--- config.mk ---
export PLATFORM = ihp-sg13g2
export DESIGN_NAME = draw_image_flat
export DESIGN_NICKNAME = d
export VERILOG_FILES = /design/src/rtl/vga_pkg.sv /design/src/rtl/vga_if.sv /design/src/rtl/sig_delay.sv /design/src/rtl/draw_image.sv /design/src/flat_wrapper.sv
export SDC_FILE = /design/constraint.sdc
export NUM_CORES = 1
export LEC_CHECK = 0
export BUFFER_PORTS_ARGS = -buffer_cell sg13g2_buf_2
export CAP_MARGIN = 10
export CORE_ASPECT_RATIO = 0.7
export CORE_MARGIN = 22
export CORE_UTILIZATION = 55
export DETAILED_ROUTE_END_ITERATION = 8
export GPL_ROUTABILITY_DRIVEN = 1
export PLACE_DENSITY = 0.8
export SLEW_MARGIN = 15
export SYNTH_ARGS = -nofsm -noshare
export SYNTH_HDL_FRONTEND = slang
export SYNTH_SLANG_ARGS = --single-unit
--- constraint.sdc ---
create_clock -name clk -period 3 [get_ports clk]
set_clock_uncertainty 0.05 [all_clocks]
set_input_delay 0.15 -clock clk [delete_from_list [all_inputs] [get_ports clk]]
set_output_delay 0.15 -clock clk [all_outputs]
set_load 0.03 [all_outputs]
--- src/rtl/vga_pkg.sv ---
`default_nettype none
`timescale 1ns / 1ps
// ============================================================================
// Module      : vga_pkg
// Description : 1024x768@60 timing constants shared by the VGA draw pipeline.
// Revision    : 1.0 - initial release
// ============================================================================
package vga_pkg;

    localparam int HOR_PIXELS = 1024;
    localparam int VER_PIXELS = 768;
    localparam int HOR_TOTAL  = 1344;
    localparam int VER_TOTAL  = 806;
    localparam int CNT_W      = 11;

endpackage
`default_nettype wire

--- src/rtl/vga_if.sv ---
`default_nettype none
`timescale 1ns / 1ps
// ============================================================================
// Module      : vga_if
// Description : VGA stream bundle (counters, syncs, blanks, colour).
// Revision    : 1.0 - initial release
// ============================================================================
interface vga_if;
    import vga_pkg::*;

    logic [CNT_W-1:0] hcount;
    logic [CNT_W-1:0] vcount;
    logic             hsync;
    logic             vsync;
    logic             hblnk;
    logic             vblnk;
    logic [11:0]      rgb;

    modport master (output hcount, vcount, hsync, vsync, hblnk, vblnk, rgb);
    modport slave  (input  hcount, vcount, hsync, vsync, hblnk, vblnk, rgb);
endinterface
`default_nettype wire

--- src/rtl/sig_delay.sv ---
`default_nettype none
`timescale 1ns / 1ps
// ============================================================================
// Module      : sig_delay
// Description : WIDTH-bit shift register, DEPTH stages, synchronous reset to 0.
// Revision    : 1.0 - initial release
// ============================================================================
module sig_delay #(
    parameter int WIDTH = 1,
    parameter int DEPTH = 1
) (
    input  wire logic             clk,
    input  wire logic             rst,
    input  wire logic [WIDTH-1:0] din,
    output logic      [WIDTH-1:0] dout
);

    generate
        if (DEPTH == 0) begin : g_bypass
            assign dout = din;
        end else begin : g_shift
            logic [WIDTH-1:0] stage_q [DEPTH];
            logic [WIDTH-1:0] stage_d [DEPTH];

            always_comb begin
                stage_d[0] = din;
                for (int i = 1; i < DEPTH; i++) begin
                    stage_d[i] = stage_q[i-1];
                end
            end

            always_ff @(posedge clk) begin
                if (rst) begin
                    for (int i = 0; i < DEPTH; i++) begin
                        stage_q[i] <= '0;
                    end
                end else begin
                    stage_q <= stage_d;
                end
            end

            assign dout = stage_q[DEPTH-1];
        end
    endgenerate

endmodule
`default_nettype wire

--- src/rtl/draw_image.sv ---
`default_nettype none
`timescale 1ns / 1ps
// ============================================================================
// Module      : draw_image
// Description : Overlays a ROM image at a frame-latched position with 2^n
//               upscaling. Optional DRAW_IMAGE_TRANSPARENCY_EN keys out
//               KEY_COLOR pixels.
// Revision    : 1.0 - initial release
// ============================================================================
module draw_image
    import vga_pkg::*;
#(
    parameter int          IMG_W       = 128,
    parameter int          IMG_H       = 96,
    parameter int          ADDR_W      = 14,
    parameter int          SCALE_LOG2  = 0,
    parameter int          ROM_LATENCY = 1,
    parameter logic [11:0] KEY_COLOR   = 12'hF0F
) (
    input  wire logic              clk,
    input  wire logic              rst,
    input  wire logic              en,
    input  wire logic [10:0]       xpos,
    input  wire logic [10:0]       ypos,
    output logic      [ADDR_W-1:0] pixel_addr,
    input  wire logic [11:0]       rgb_pixel,
    vga_if.slave                   in,
    vga_if.master                  out
);

    localparam int          LAT   = ROM_LATENCY + 1;
    localparam logic [11:0] WIN_W = 12'(IMG_W << SCALE_LOG2);
    localparam logic [11:0] WIN_H = 12'(IMG_H << SCALE_LOG2);
    localparam int          BUS_W = 2 * CNT_W + 4 + 12 + 1;

    logic              vsync_d, vsync_q;
    logic              en_l_d, en_l_q;
    logic [10:0]       xpos_l_d, xpos_l_q;
    logic [10:0]       ypos_l_d, ypos_l_q;
    logic [ADDR_W-1:0] pixel_addr_d, pixel_addr_q;
    logic [BUS_W-1:0]  bus_d, bus_q;
    logic [BUS_W-1:0]  w_bus_dly;

    logic              w_frame_start;
    logic              w_inside;
    logic [11:0]       w_x_end, w_y_end;
    logic [CNT_W-1:0]  w_dx, w_dy;

    // Latched values are bypassed on the frame-start cycle so a window that
    // begins exactly there already uses the new position.
    always_comb begin
        w_frame_start = in.vsync & ~vsync_q;
        vsync_d       = in.vsync;
        en_l_d        = en_l_q;
        xpos_l_d      = xpos_l_q;
        ypos_l_d      = ypos_l_q;
        if (w_frame_start) begin
            en_l_d   = en;
            xpos_l_d = xpos;
            ypos_l_d = ypos;
        end

        w_x_end  = {1'b0, xpos_l_d} + WIN_W;
        w_y_end  = {1'b0, ypos_l_d} + WIN_H;
        w_inside = en_l_d
                && (in.hcount >= xpos_l_d) && ({1'b0, in.hcount} < w_x_end)
                && (in.vcount >= ypos_l_d) && ({1'b0, in.vcount} < w_y_end);

        w_dx = in.hcount - xpos_l_d;
        w_dy = in.vcount - ypos_l_d;

        pixel_addr_d = '0;
        if (w_inside) begin
            pixel_addr_d = ADDR_W'(w_dy >> SCALE_LOG2) * ADDR_W'(IMG_W)
                         + ADDR_W'(w_dx >> SCALE_LOG2);
        end

        bus_d = {in.hcount, in.vcount, in.hsync, in.vsync,
                 in.hblnk, in.vblnk, in.rgb, w_inside};
    end

    always_ff @(posedge clk) begin
        if (rst) begin
            vsync_q      <= 1'b0;
            en_l_q       <= 1'b0;
            xpos_l_q     <= '0;
            ypos_l_q     <= '0;
            pixel_addr_q <= '0;
            bus_q        <= '0;
        end else begin
            vsync_q      <= vsync_d;
            en_l_q       <= en_l_d;
            xpos_l_q     <= xpos_l_d;
            ypos_l_q     <= ypos_l_d;
            pixel_addr_q <= pixel_addr_d;
            bus_q        <= bus_d;
        end
    end

    assign pixel_addr = pixel_addr_q;

    // Remaining ROM_LATENCY stages align the stream with rgb_pixel.
    sig_delay #(
        .WIDTH (BUS_W),
        .DEPTH (LAT - 1)
    ) u_sig_delay (
        .clk  (clk),
        .rst  (rst),
        .din  (bus_q),
        .dout (w_bus_dly)
    );

    logic [CNT_W-1:0] w_d_hcount, w_d_vcount;
    logic             w_d_hsync, w_d_vsync, w_d_hblnk, w_d_vblnk, w_d_inside;
    logic [11:0]      w_d_rgb;
    logic [11:0]      w_rgb_out;
    logic             w_show_rom;

    assign {w_d_hcount, w_d_vcount, w_d_hsync, w_d_vsync,
            w_d_hblnk, w_d_vblnk, w_d_rgb, w_d_inside} = w_bus_dly;

    always_comb begin
`ifdef DRAW_IMAGE_TRANSPARENCY_EN
        w_show_rom = w_d_inside && (rgb_pixel != KEY_COLOR);
`else
        w_show_rom = w_d_inside;
`endif
        w_rgb_out = w_d_rgb;
        if (w_d_hblnk || w_d_vblnk) begin
            w_rgb_out = 12'h000;
        end else if (w_show_rom) begin
            w_rgb_out = rgb_pixel;
        end
    end

    assign out.hcount = w_d_hcount;
    assign out.vcount = w_d_vcount;
    assign out.hsync  = w_d_hsync;
    assign out.vsync  = w_d_vsync;
    assign out.hblnk  = w_d_hblnk;
    assign out.vblnk  = w_d_vblnk;
    assign out.rgb    = w_rgb_out;

endmodule
`default_nettype wire
--- src/flat_wrapper.sv ---
// flat-port wrapper written by rule: the top's interface ports become plain ports
module draw_image_flat import vga_pkg::*;
#(
    parameter int          IMG_W       = 128,
    parameter int          IMG_H       = 96,
    parameter int          ADDR_W      = 14,
    parameter int          SCALE_LOG2  = 0,
    parameter int          ROM_LATENCY = 1,
    parameter logic [11:0] KEY_COLOR   = 12'hF0F
)
  (clk, rst, en, xpos, ypos, pixel_addr, rgb_pixel, in_hcount, in_vcount, in_hsync, in_vsync, in_hblnk, in_vblnk, in_rgb, out_hcount, out_vcount, out_hsync, out_vsync, out_hblnk, out_vblnk, out_rgb);
  vga_if in_i ();
  vga_if out_i ();
  input  wire logic clk;
  input  wire logic rst;
  input  wire logic en;
  input  wire logic [10:0] xpos;
  input  wire logic [10:0] ypos;
  output logic      [ADDR_W-1:0] pixel_addr;
  input  wire logic [11:0] rgb_pixel;
  input wire logic [$bits(in_i.hcount)-1:0] in_hcount;
  input wire logic [$bits(in_i.vcount)-1:0] in_vcount;
  input wire logic [$bits(in_i.hsync)-1:0] in_hsync;
  input wire logic [$bits(in_i.vsync)-1:0] in_vsync;
  input wire logic [$bits(in_i.hblnk)-1:0] in_hblnk;
  input wire logic [$bits(in_i.vblnk)-1:0] in_vblnk;
  input wire logic [$bits(in_i.rgb)-1:0] in_rgb;
  output wire logic [$bits(out_i.hcount)-1:0] out_hcount;
  output wire logic [$bits(out_i.vcount)-1:0] out_vcount;
  output wire logic [$bits(out_i.hsync)-1:0] out_hsync;
  output wire logic [$bits(out_i.vsync)-1:0] out_vsync;
  output wire logic [$bits(out_i.hblnk)-1:0] out_hblnk;
  output wire logic [$bits(out_i.vblnk)-1:0] out_vblnk;
  output wire logic [$bits(out_i.rgb)-1:0] out_rgb;
  assign in_i.hcount = in_hcount;
  assign in_i.vcount = in_vcount;
  assign in_i.hsync = in_hsync;
  assign in_i.vsync = in_vsync;
  assign in_i.hblnk = in_hblnk;
  assign in_i.vblnk = in_vblnk;
  assign in_i.rgb = in_rgb;
  assign out_hcount = out_i.hcount;
  assign out_vcount = out_i.vcount;
  assign out_hsync = out_i.hsync;
  assign out_vsync = out_i.vsync;
  assign out_hblnk = out_i.hblnk;
  assign out_vblnk = out_i.vblnk;
  assign out_rgb = out_i.rgb;
  draw_image #(.IMG_W(IMG_W), .IMG_H(IMG_H), .ADDR_W(ADDR_W), .SCALE_LOG2(SCALE_LOG2), .ROM_LATENCY(ROM_LATENCY), .KEY_COLOR(KEY_COLOR)) u_core (.clk(clk), .rst(rst), .en(en), .xpos(xpos), .ypos(ypos), .pixel_addr(pixel_addr), .rgb_pixel(rgb_pixel), .in(in_i), .out(out_i));
endmodule
==> results.py, run 1 <==
metrics = {
    "sta": {
        "drv_fanout": 1,
        "hold-worst-slack_ps": 33.26,
        "fin_crit_sh_pct": 94.65,
        "period_needed_ps": 2839,
        "finalSetupViolCount": 0,
        "maxSlewViolCount": 0,
        "relSlewSlack_pct": 85.07,
        "max_freq_mhz": 352.2,
        "hold_violations": 0,
        "finalWorstSetupSlack_ps": 160.5,
        "tightest_slew_ps": 374.3,
    },
    "die": {
        "dieArea_um2": 34910,
        "die_w_um": 214.1,
        "design.core.area_um2": 19910,
        "dieHeight_um": 163.1,
        "pin_count": 127,
        "taps": 0,
        "fp-row-count": 31,
        "start_util_pct": 55.94,
    },
    "routing": {
        "dr.pass1.iters": 5,
        "route.metal3.wl_mm": 10.04,
        "wl_metal2_mm": 13.63,
        "post_drt_wl_per_cell_um": 24.79,
        "postRouteAntennaNets": 0,
        "dr_wl_metal4_um": 965,
        "num_vias": 5402,
        "drt-vias-per-instance": 5.429,
        "drt_iter0_markers": 297,
        "routed_wl_mm": 24.66,
        "drc_errors": 0,
    },
    "clock_network": {
        "cts-root-buf": "buf_8",
        "cts_tree": "built",
        "clockBufferDepth": 3,
        "cts.htree.levels": 5,
        "clk_pin_slew_ps": 20,
        "insertion_delay_ps": 360,
        "clkSinkCount": 115,
        "cts_buffers": 49,
    },
    "layout": {
        "fin_area_um2": 14990,
        "finalNonFillerCells": 995,
        "nNetsFinal": 1059,
        "layout_commonest_cell": "buf_2",
        "layout-drive-gt1-share_pct": 19.30,
        "fill_cells": 810,
        "final_cell_mix": "buf_2, dfrbpq_1, tiehi",
        "antenna_cells": 0,
        "syn_to_final_growth_pct": 34.61,
    },
    "power": {
        "switching_share_pct": 19.00,
        "p_comb_share_pct": 10.5,
        "p_total_mw": 4.888,
        "ir_worst_vdd_mv": 5.092,
        "power.density_nw_per_um2": 326.0,
        "p_seq_share_pct": 44.2,
        "p_clk_share_pct": 45.3,
        "leakage_nw": 436.6,
        "netSwitchingPower_mw": 0.9286,
        "p_int_mw": 3.959,
    },
    "synthesis": {
        "synth_top_flop_cell": "dfrbpq_1",
        "synth-seq-cells": 115,
        "syn_area_um2": 11140,
        "synth_area_leaders": "dfrbpq_1, nor2b_1, xnor2_1",
        "yosysWarningCount": 1,
        "synth_area_leader_cell": "dfrbpq_1",
        "synthCells": 684,
        "synth.yosys.seq_area_share_pct": 50.58,
        "synth.distinct_cells": 34,
        "yosysTopAreaCellShare_pct": 50.58,
        "syn-mean-instance-area_um2": 16.28,
    },
    "hold_path": {
        "hp-class": "in -> reg",
    },
    "critical_path": {
        "end_kind": "flop",
        "crit_slowest_cell": "dlygate4sd3_1",
        "worst_ep_arrival_time_ps": 3030,
        "cp-start-kind": "input pin",
        "worstPathMaxFanout": 8,
        "cpPeakStageDelay_ps": 360,
        "crit_required_ps": 3190,
        "critPathKind": "in -> reg",
        "path_cells": "dlygate4sd3_1 > buf_2 > nor2b_2 > buf_1 > mux2_1 > a221oi_1 > a22oi_1 > buf_1 > a221oi_1 > nor2_1 > nor2_1 > nand3b_1 > nand3_1 > or4_1 > buf_2 > nor2_2",
        "regToRegSetupSlack_ps": 250,
    },
    "global_routing": {
        "antenna_found_initial": 0,
        "grt_pass1_wl_mm": 37.51,
        "grt_usage_pct": 9.462,
        "grt-ovfl-total": 0,
        "grt_pass1_vias": 5553,
        "grt_max_degree": 17,
    },
    "place": {
        "io_buffers": 126,
        "preCtsSetupSlack_ps": 92.35,
        "dpl_cell_area_um2": 12800,
        "dp_hpwl_mm": 18.23,
        "dp_cells": 894,
        "gp_congestion": 0.5455,
    },
    "status": {
        "status": "finished with violations",
        "failed_checks": "max-fanout violations",
    },
    "job": {
        "drv_cap": 0,
    },
}
==> flip-flops by register name, indices dropped and copies added (netlist names) <==
signal                   flops
u_core.bus_q                39
u_core.u_sig_delay.dout     39
u_core.pixel_addr           14
u_core.xpos_l_q             11
u_core.ypos_l_q             11
u_core.en_l_q                1
==> routing by layer <==
layer   global-route usage (%)  share of wire [%]  vias to the layer above
Metal1                       -                  -                     2805
Metal2                   25.33                 55                     2414
Metal3                   13.83                 41                      179
Metal4                  0.1038                3.9                        4
Metal5                       0               0.13                        -
==> cell type report <==
class | instances | area [um2] | share of cell area [%]
sequential | 115 | 5634 | 37.57
multi-input combinational | 470 | 4754 | 31.70
timing repair buffer | 197 | 2001 | 13.35
clock buffer | 49 | 1504 | 10.03
tie | 115 | 834.6 | 5.566
inverter | 36 | 196.0 | 1.307
clock inverter | 13 | 70.76 | 0.4719
==> cell usage after synthesis, drive strengths merged (3+ instances only) <==
| cell type | instances |
|---|---|
| inv | 36 |
| xnor2 | 38 |
| nand3b | 3 |
| a22oi | 9 |
| and3 | 4 |
| and2 | 14 |
| nand2 | 58 |
| dfrbpq | 115 |
| buf | 62 |
| a221oi | 14 |
| or2 | 11 |
| nor3 | 11 |
| nor2b | 83 |
| nor2 | 67 |
| a21o | 8 |
| nand2b | 21 |
| mux2 | 30 |
| a21oi | 46 |
| o21ai | 34 |
| nand3 | 11 |
==> worst max-delay path: cells and delay by family <==
kind	cells	cell delay, ps
mux	1	260
buf+inv	5	1080
compound gates	3	590
simple gates	7	950
==> power by group through the flow <==
| stage | clock [mW] | combinational [mW] | sequential [mW] |
|---|---|---|---|
| after floorplan | 0 | 0.349 | 2.17 |
| after global placement | 0 | 0.450 | 2.17 |
| after detailed placement | 0 | 0.467 | 2.17 |
| after CTS | 2.22 | 0.502 | 2.16 |
| after global routing | 2.31 | 0.561 | 2.16 |
| final | 2.21 | 0.515 | 2.16 |
==> path summary, 6_finish.rpt <==
kind,start,endpoint,depth (start not counted)
worst max register to register,u_core.bus_q[15],u_core.pixel_addr[5],14
worst min-delay path,in_vcount[5],u_core.bus_q[22],3
worst max-delay path,in_vsync,u_core.pixel_addr[5],16
worst min register to register,u_core.bus_q[25],u_core.u_sig_delay.dout[25],1
==> metrics by stage <==
step / TNS [ps] / util [%]
finish: 0 / 75.31
global route: -20.85 / 75.31
CTS: 0 / 75.21
detailed placement: 0 / 64.27
global placement: 0 / 64.27
floorplan: 0 / -
==> repair_timing <==
item	in CTS	in global routing
setup endpoints to repair	0	10
hold buffers	37	0
gates resized for setup	0	1
hold endpoints to repair	39	0
setup buffers	0	2
==> logic make-up (layout without fill, tap and decap cells) <==
logic type | count (synthesis) | count (layout) | synth area share [%]
other | 1 | 115 | 0.06516
flip-flops | 115 | 115 | 50.58
AND/OR/NAND/NOR | 289 | 289 | 22.40
AO/OA/AOI/OAI | 111 | 111 | 10.18
XOR/XNOR | 40 | 40 | 5.213
multiplexers | 30 | 30 | 4.887
buffers and inverters | 98 | 295 | 6.679
Power figures use the tool's default switching activity.
==> run 2: changes to the inputs <==
ABC_AREA = 1   (was unset)
PLACE_DENSITY = 0.81   (was 0.8)
==> results.py, run 2 <==
metrics = {
    "layout": {
        "layout_commonest_cell": "buf_2",
        "nNetsFinal": 952,
        "fin_area_um2": 13710,
        "antenna_cells": 0,
        "regArea_um2": 5634,
        "post-route-util_pct": 79.17,
        "layout-drive-gt1-share_pct": 24.66,
        "final_cell_mix": "buf_2, dfrbpq_1, tiehi",
        "fill_cells": 681,
        "multiInputGateArea_um2": 3344,
        "finalNonFillerCells": 888,
        "syn_to_final_growth_pct": 41.99,
    },
    "routing": {
        "postRouteAntennaNets": 0,
        "drc_errors": 0,
        "dr.pass1.iters": 4,
        "routed_wl_mm": 18.83,
        "drt-vias-per-instance": 4.729,
        "num_vias": 4199,
        "drt_iter0_markers": 254,
        "post_drt_wl_per_cell_um": 21.20,
    },
    "synthesis": {
        "yosysWarningCount": 1,
        "yosysTopAreaCellShare_pct": 58.37,
        "synth_area_leaders": "dfrbpq_1, nor2b_1, nor2_1",
        "synth_top_flop_cell": "dfrbpq_1",
        "syn-mean-instance-area_um2": 17.24,
        "yosysMostFrequentCell": "dfrbpq_1",
        "synthCells": 560,
        "synth_area_leader_cell": "dfrbpq_1",
        "syn_area_um2": 9653,
        "synth_common_cells": "dfrbpq_1, nor2b_1, nor2_1",
        "synth.distinct_cells": 31,
        "synth.yosys.seq_area_share_pct": 58.37,
        "synth-seq-cells": 115,
    },
    "die": {
        "fp-row-count": 29,
        "taps": 0,
        "dieHeight_um": 154.8,
        "die_w_um": 202.3,
        "design.core.area_um2": 17310,
        "start_util_pct": 55.76,
        "dieArea_um2": 31330,
        "pin_count": 127,
    },
    "critical_path": {
        "path_cells": "dlygate4sd3_1 > buf_2 > nand2_2 > buf_2 > buf_1 > o21ai_1 > inv_1 > nand2_1 > nor2b_1 > nand2b_1 > o21ai_1 > o21ai_1 > nand3_1 > nand4_1 > nand3_1 > nor2b_2 > inv_4 > buf_1 > a21oi_1",
        "cpMostUsedCell": "o21ai_1",
        "crit_slowest_cell": "dlygate4sd3_1",
        "critPathKind": "in -> reg",
        "worstReg2RegStart": "u_core.bus_q[15]",
        "crit_required_ps": 3180,
        "r2r_cells": 18,
        "worst_ep_arrival_time_ps": 2680,
        "worstPathMaxFanout": 8,
        "cp-start-kind": "input pin",
        "cpPeakStageDelay_ps": 350,
        "crit_path_start": "in_vsync",
        "end_kind": "flop",
    },
    "job": {
        "drv_cap": 0,
    },
    "sta": {
        "relSlewSlack_pct": 86.77,
        "finalSetupViolCount": 0,
        "finalSetupTns_ps": 0,
        "hold-worst-slack_ps": 38.57,
        "hold_violations": 0,
        "finalWorstSetupSlack_ps": 502.9,
        "drv_fanout": 1,
        "period_needed_ps": 2497,
        "maxSlewViolCount": 0,
        "fin_crit_sh_pct": 83.24,
        "max_freq_mhz": 400.5,
        "rsz0062_at_grt": "false",
        "tightest_slew_ps": 331.8,
    },
    "global_routing": {
        "antenna_found_initial": 0,
        "grt_pass1_vias": 4433,
        "grt-ovfl-total": 0,
        "grt_pass1_wl_mm": 29.34,
        "grt_usage_pct": 8.184,
        "grt_max_degree": 17,
    },
    "power": {
        "p_comb_share_pct": 8.8,
        "p_clk_share_pct": 45.9,
        "power.density_nw_per_um2": 348.3,
        "p_seq_share_pct": 45.3,
        "p_total_mw": 4.774,
        "p_int_mw": 3.928,
        "netSwitchingPower_mw": 0.8454,
        "leakage_nw": 346.0,
        "ir_worst_vdd_mv": 6.958,
        "switching_share_pct": 17.71,
    },
    "place": {
        "dp_cells": 783,
        "dpl_cell_area_um2": 11430,
        "dp_hpwl_mm": 14.09,
        "gp_congestion": 0.5299,
        "io_buffers": 126,
        "preCtsSetupSlack_ps": 545.8,
    },
    "status": {
        "failed_checks": "max-fanout violations",
        "status": "finished with violations",
    },
    "hold_path": {
        "hp-class": "in -> reg",
        "min_from": "ypos[9]",
        "hold_depth": 3,
    },
    "clock_network": {
        "cts_tree": "built",
        "cts.repair.resized": 0,
        "clk_pin_slew_ps": 20,
        "insertion_delay_ps": 360,
        "clkSinkCount": 115,
        "clockBufferDepth": 3,
        "cts_buffers": 49,
        "cts.htree.levels": 5,
        "cts-root-buf": "buf_8",
    },
}
[run 2: cell type report]
cell class,count,area share (%)
flip-flops and latches,115,41.10
multi-input cells,352,24.40
repair buffers,193,14.75
clock buffers,49,10.97
tie cells,115,6.089
inverters,51,2.171
clock inverters,13,0.5163
[run 2: power groups by stage]
stage	clock network, mW	logic [mW]	registers, mW
after floorplan	0	0.276	2.18
after detailed placement	0	0.375	2.18
after CTS	2.22	0.413	2.16
final	2.19	0.419	2.16
after global placement	0	0.362	2.18
after global routing	2.30	0.461	2.16
[run 2: metal layers]
metal | track usage [%] | vias up | routed length (um) | part of all wire, %
Metal1 | - | 2345 | - | -
Metal2 | 21.70 | 1775 | 10830 | 57
Metal3 | 12.24 | 74 | 7525 | 40
Metal4 | 0 | 5 | 418 | 2.2
Metal5 | 0 | - | 59 | 0.31
[run 2: what timing repair did]
item	4_1_cts	5_1_grt
endpoints found under the setup margin	0	0
hold endpoints to repair	43	0
setup buffers	0	0
hold buffers	43	0
[run 2: kinds of logic (layout without fill, tap and decap cells)]
family	count (synthesis)	after routing	share of synthesized area, %
AOI/OAI and AO/OA	61	61	5.958
buffers and inverters	92	306	6.917
xor gates and xnor gates	27	27	4.060
muxes	10	10	2.011
other	1	115	0.07519
DFF	115	115	58.37
and+or+nand+nor	254	254	22.61
[run 2: worst paths after layout]
path / to / slack, ps
min: u_core.ypos_l_q[9] / 40
max reg2reg: u_core.pixel_addr[0] / 510
max: u_core.pixel_addr[0] / 500
min reg2reg: u_core.u_sig_delay.dout[16] / 200
[run 2: worst max-delay path, delay by kind of cell]
kind / cells / cell delay [ps]
and+or+nand+nor: 8 / 850
AOI/OAI and AO/OA: 4 / 520
buffers and inverters: 7 / 1160
==> run 3: changes to the inputs <==
clock period = 2.6 ns   (was 3 ns; I/O delays follow)
==> results.py, run 3 (synthesis results as in run 2) <==
metrics = {
    "global_routing": {
        "use_metal2_pct": 23.50,
        "grt_pass1_wl_mm": 31.20,
        "grt_usage_pct": 8.833,
        "antenna_found_initial": 0,
        "metal3_usage_pct": 12.83,
        "grt-ovfl-total": 0,
        "grt_pass1_vias": 4490,
        "grt_max_degree": 17,
        "grt.busiest_layer": "Metal2",
        "use_metal4_pct": 0.4320,
    },
    "place": {
        "dpl_cell_area_um2": 11440,
        "io_buffers": 126,
        "dp_hpwl_mm": 14.91,
        "gp_congestion": 0.5308,
        "dp_cells": 784,
    },
    "sta": {
        "finalSetupTns_ps": 0,
        "finalSetupViolCount": 0,
        "period_needed_ps": 2323,
        "rsz0062_at_grt": "true",
        "hold_violations": 0,
        "tightest_slew_ps": 331.8,
        "maxSlewViolCount": 0,
        "drv_fanout": 1,
        "hold-worst-slack_ps": 19.52,
        "fin_crit_sh_pct": 89.35,
        "max_freq_mhz": 430.4,
        "relSlewSlack_pct": 86.77,
    },
    "routing": {
        "dr_wl_metal4_um": 706,
        "route.metal3.wl_mm": 7.999,
        "drt-vias-per-instance": 4.896,
        "drt_iter0_markers": 234,
        "num_vias": 4367,
        "postRouteAntennaNets": 0,
        "wl_metal2_mm": 11.50,
        "dr.pass1.iters": 4,
        "routed_wl_mm": 20.22,
        "drc_errors": 0,
        "post_drt_wl_per_cell_um": 22.67,
    },
    "clock_network": {
        "insertion_delay_ps": 360,
        "clkSinkCount": 115,
        "cts_buffers": 49,
        "cts.htree.levels": 5,
        "clk_pin_slew_ps": 20,
        "cts-root-buf": "buf_8",
        "cts_tree": "built",
        "clockBufferDepth": 3,
    },
    "layout": {
        "final_cell_mix": "buf_2, dfrbpq_1, tiehi",
        "layout-drive-gt1-share_pct": 25.00,
        "syn_to_final_growth_pct": 42.56,
        "fin_area_um2": 13760,
        "layout_commonest_cell": "buf_2",
        "antenna_cells": 0,
        "nNetsFinal": 956,
        "post-route-util_pct": 79.49,
        "finalNonFillerCells": 892,
    },
    "hold_path": {
        "min_from": "ypos[10]",
        "hp-class": "in -> reg",
    },
    "critical_path": {
        "regToRegSetupSlack_ps": 280,
        "crit_required_ps": 2790,
        "worstReg2RegStart": "u_core.bus_q[15]",
        "path_cells": "inv_8 > nand2_2 > buf_1 > mux2_2 > xnor2_1 > nor2_2 > o21ai_1 > nand2b_2 > nand2_2 > nand2_2 > nand2_2 > nand2_2 > o21ai_1 > o21ai_1 > nand3_1 > nand3_1 > nand2_1 > nand3_1 > nor2b_2 > inv_4 > buf_2 > a21oi_1",
        "cpPeakStageDelay_ps": 240,
        "crit_slowest_cell": "mux2_2",
        "cpMostUsedCell": "nand2_2",
        "cp-start-kind": "flop",
        "end_kind": "flop",
        "crit_path_start": "u_core.bus_q[15]",
        "crit_family": "simple AND/OR/NAND/NOR gates",
        "worst_ep_arrival_time_ps": 2510,
        "timing.critical_path.buf_inv": 4,
        "critPathKind": "reg -> reg",
        "worstPathMaxFanout": 8,
    },
    "die": {
        "pin_count": 127,
        "fp-row-count": 29,
        "taps": 0,
        "start_util_pct": 55.76,
        "die_w_um": 202.3,
        "dieHeight_um": 154.8,
        "dieArea_um2": 31330,
        "design.core.area_um2": 17310,
    },
    "job": {
        "drv_cap": 0,
    },
    "status": {
        "failed_checks": "max-fanout violations",
        "status": "finished with violations",
    },
    "power": {
        "ir_worst_vdd_mv": 7.105,
        "leakage_nw": 345.6,
        "power.density_nw_per_um2": 402.2,
    },
}
## run 3: cell types whose count changed in the layout (fill, tap and decap cells not counted), sizes merged
cell         delta
dlygate4sd3     +1
buf             +3
## run 3: tightest hold or removal path, cell delays in order
cell	delay, ps
buf_2	60
mux2_1	130
and2_1	80
## run 3: area by class of cell
type | count | area, um2
fill | 674 | 3551
clock inverter | 13 | 70.76
sequential | 115 | 5634
clock buffer | 49 | 1504
timing repair buffer | 197 | 2070
inverter | 51 | 297.6
multi-input combinational | 352 | 3349
tie | 115 | 834.6
## run 3: layer usage
layer	up-vias	part of all wire, %
Metal4	4	3.5
Metal5	-	0.099
Metal1	2354	-
Metal2	1874	57
Metal3	135	40
## run 3: final timing paths
kind / end / cells after the start
setup / recovery: u_core.pixel_addr[0] / 22
hold / removal: u_core.ypos_l_q[10] / 3
setup reg to reg: u_core.pixel_addr[0] / 22
hold reg to reg: u_core.u_sig_delay.dout[13] / 1
## run 3: per-stage QoR
stage                     setup slack, ps  power [mW]
after floorplan                     678.4       2.831
after global placement              252.5       2.931
after detailed placement            113.2       2.949
after CTS                           90.18       5.544
after global routing               -27.17       5.707
final                               276.8       5.534
## run 3: repair_timing
| action | in CTS | in global routing |
|---|---|---|
| gates resized for setup | 0 | 5 |
| hold buffers | 43 | 1 |
| setup endpoints to repair | 0 | 10 |
| endpoints found under the hold margin | 44 | 1 |
| setup buffers | 0 | 2 |
## run 3: report_power, final
part	switching, mW	internal [mW]	total [mW]
Clock	0.710	1.83	2.54
Combinational	0.276	0.219	0.494
Sequential	0.0128	2.48	2.50
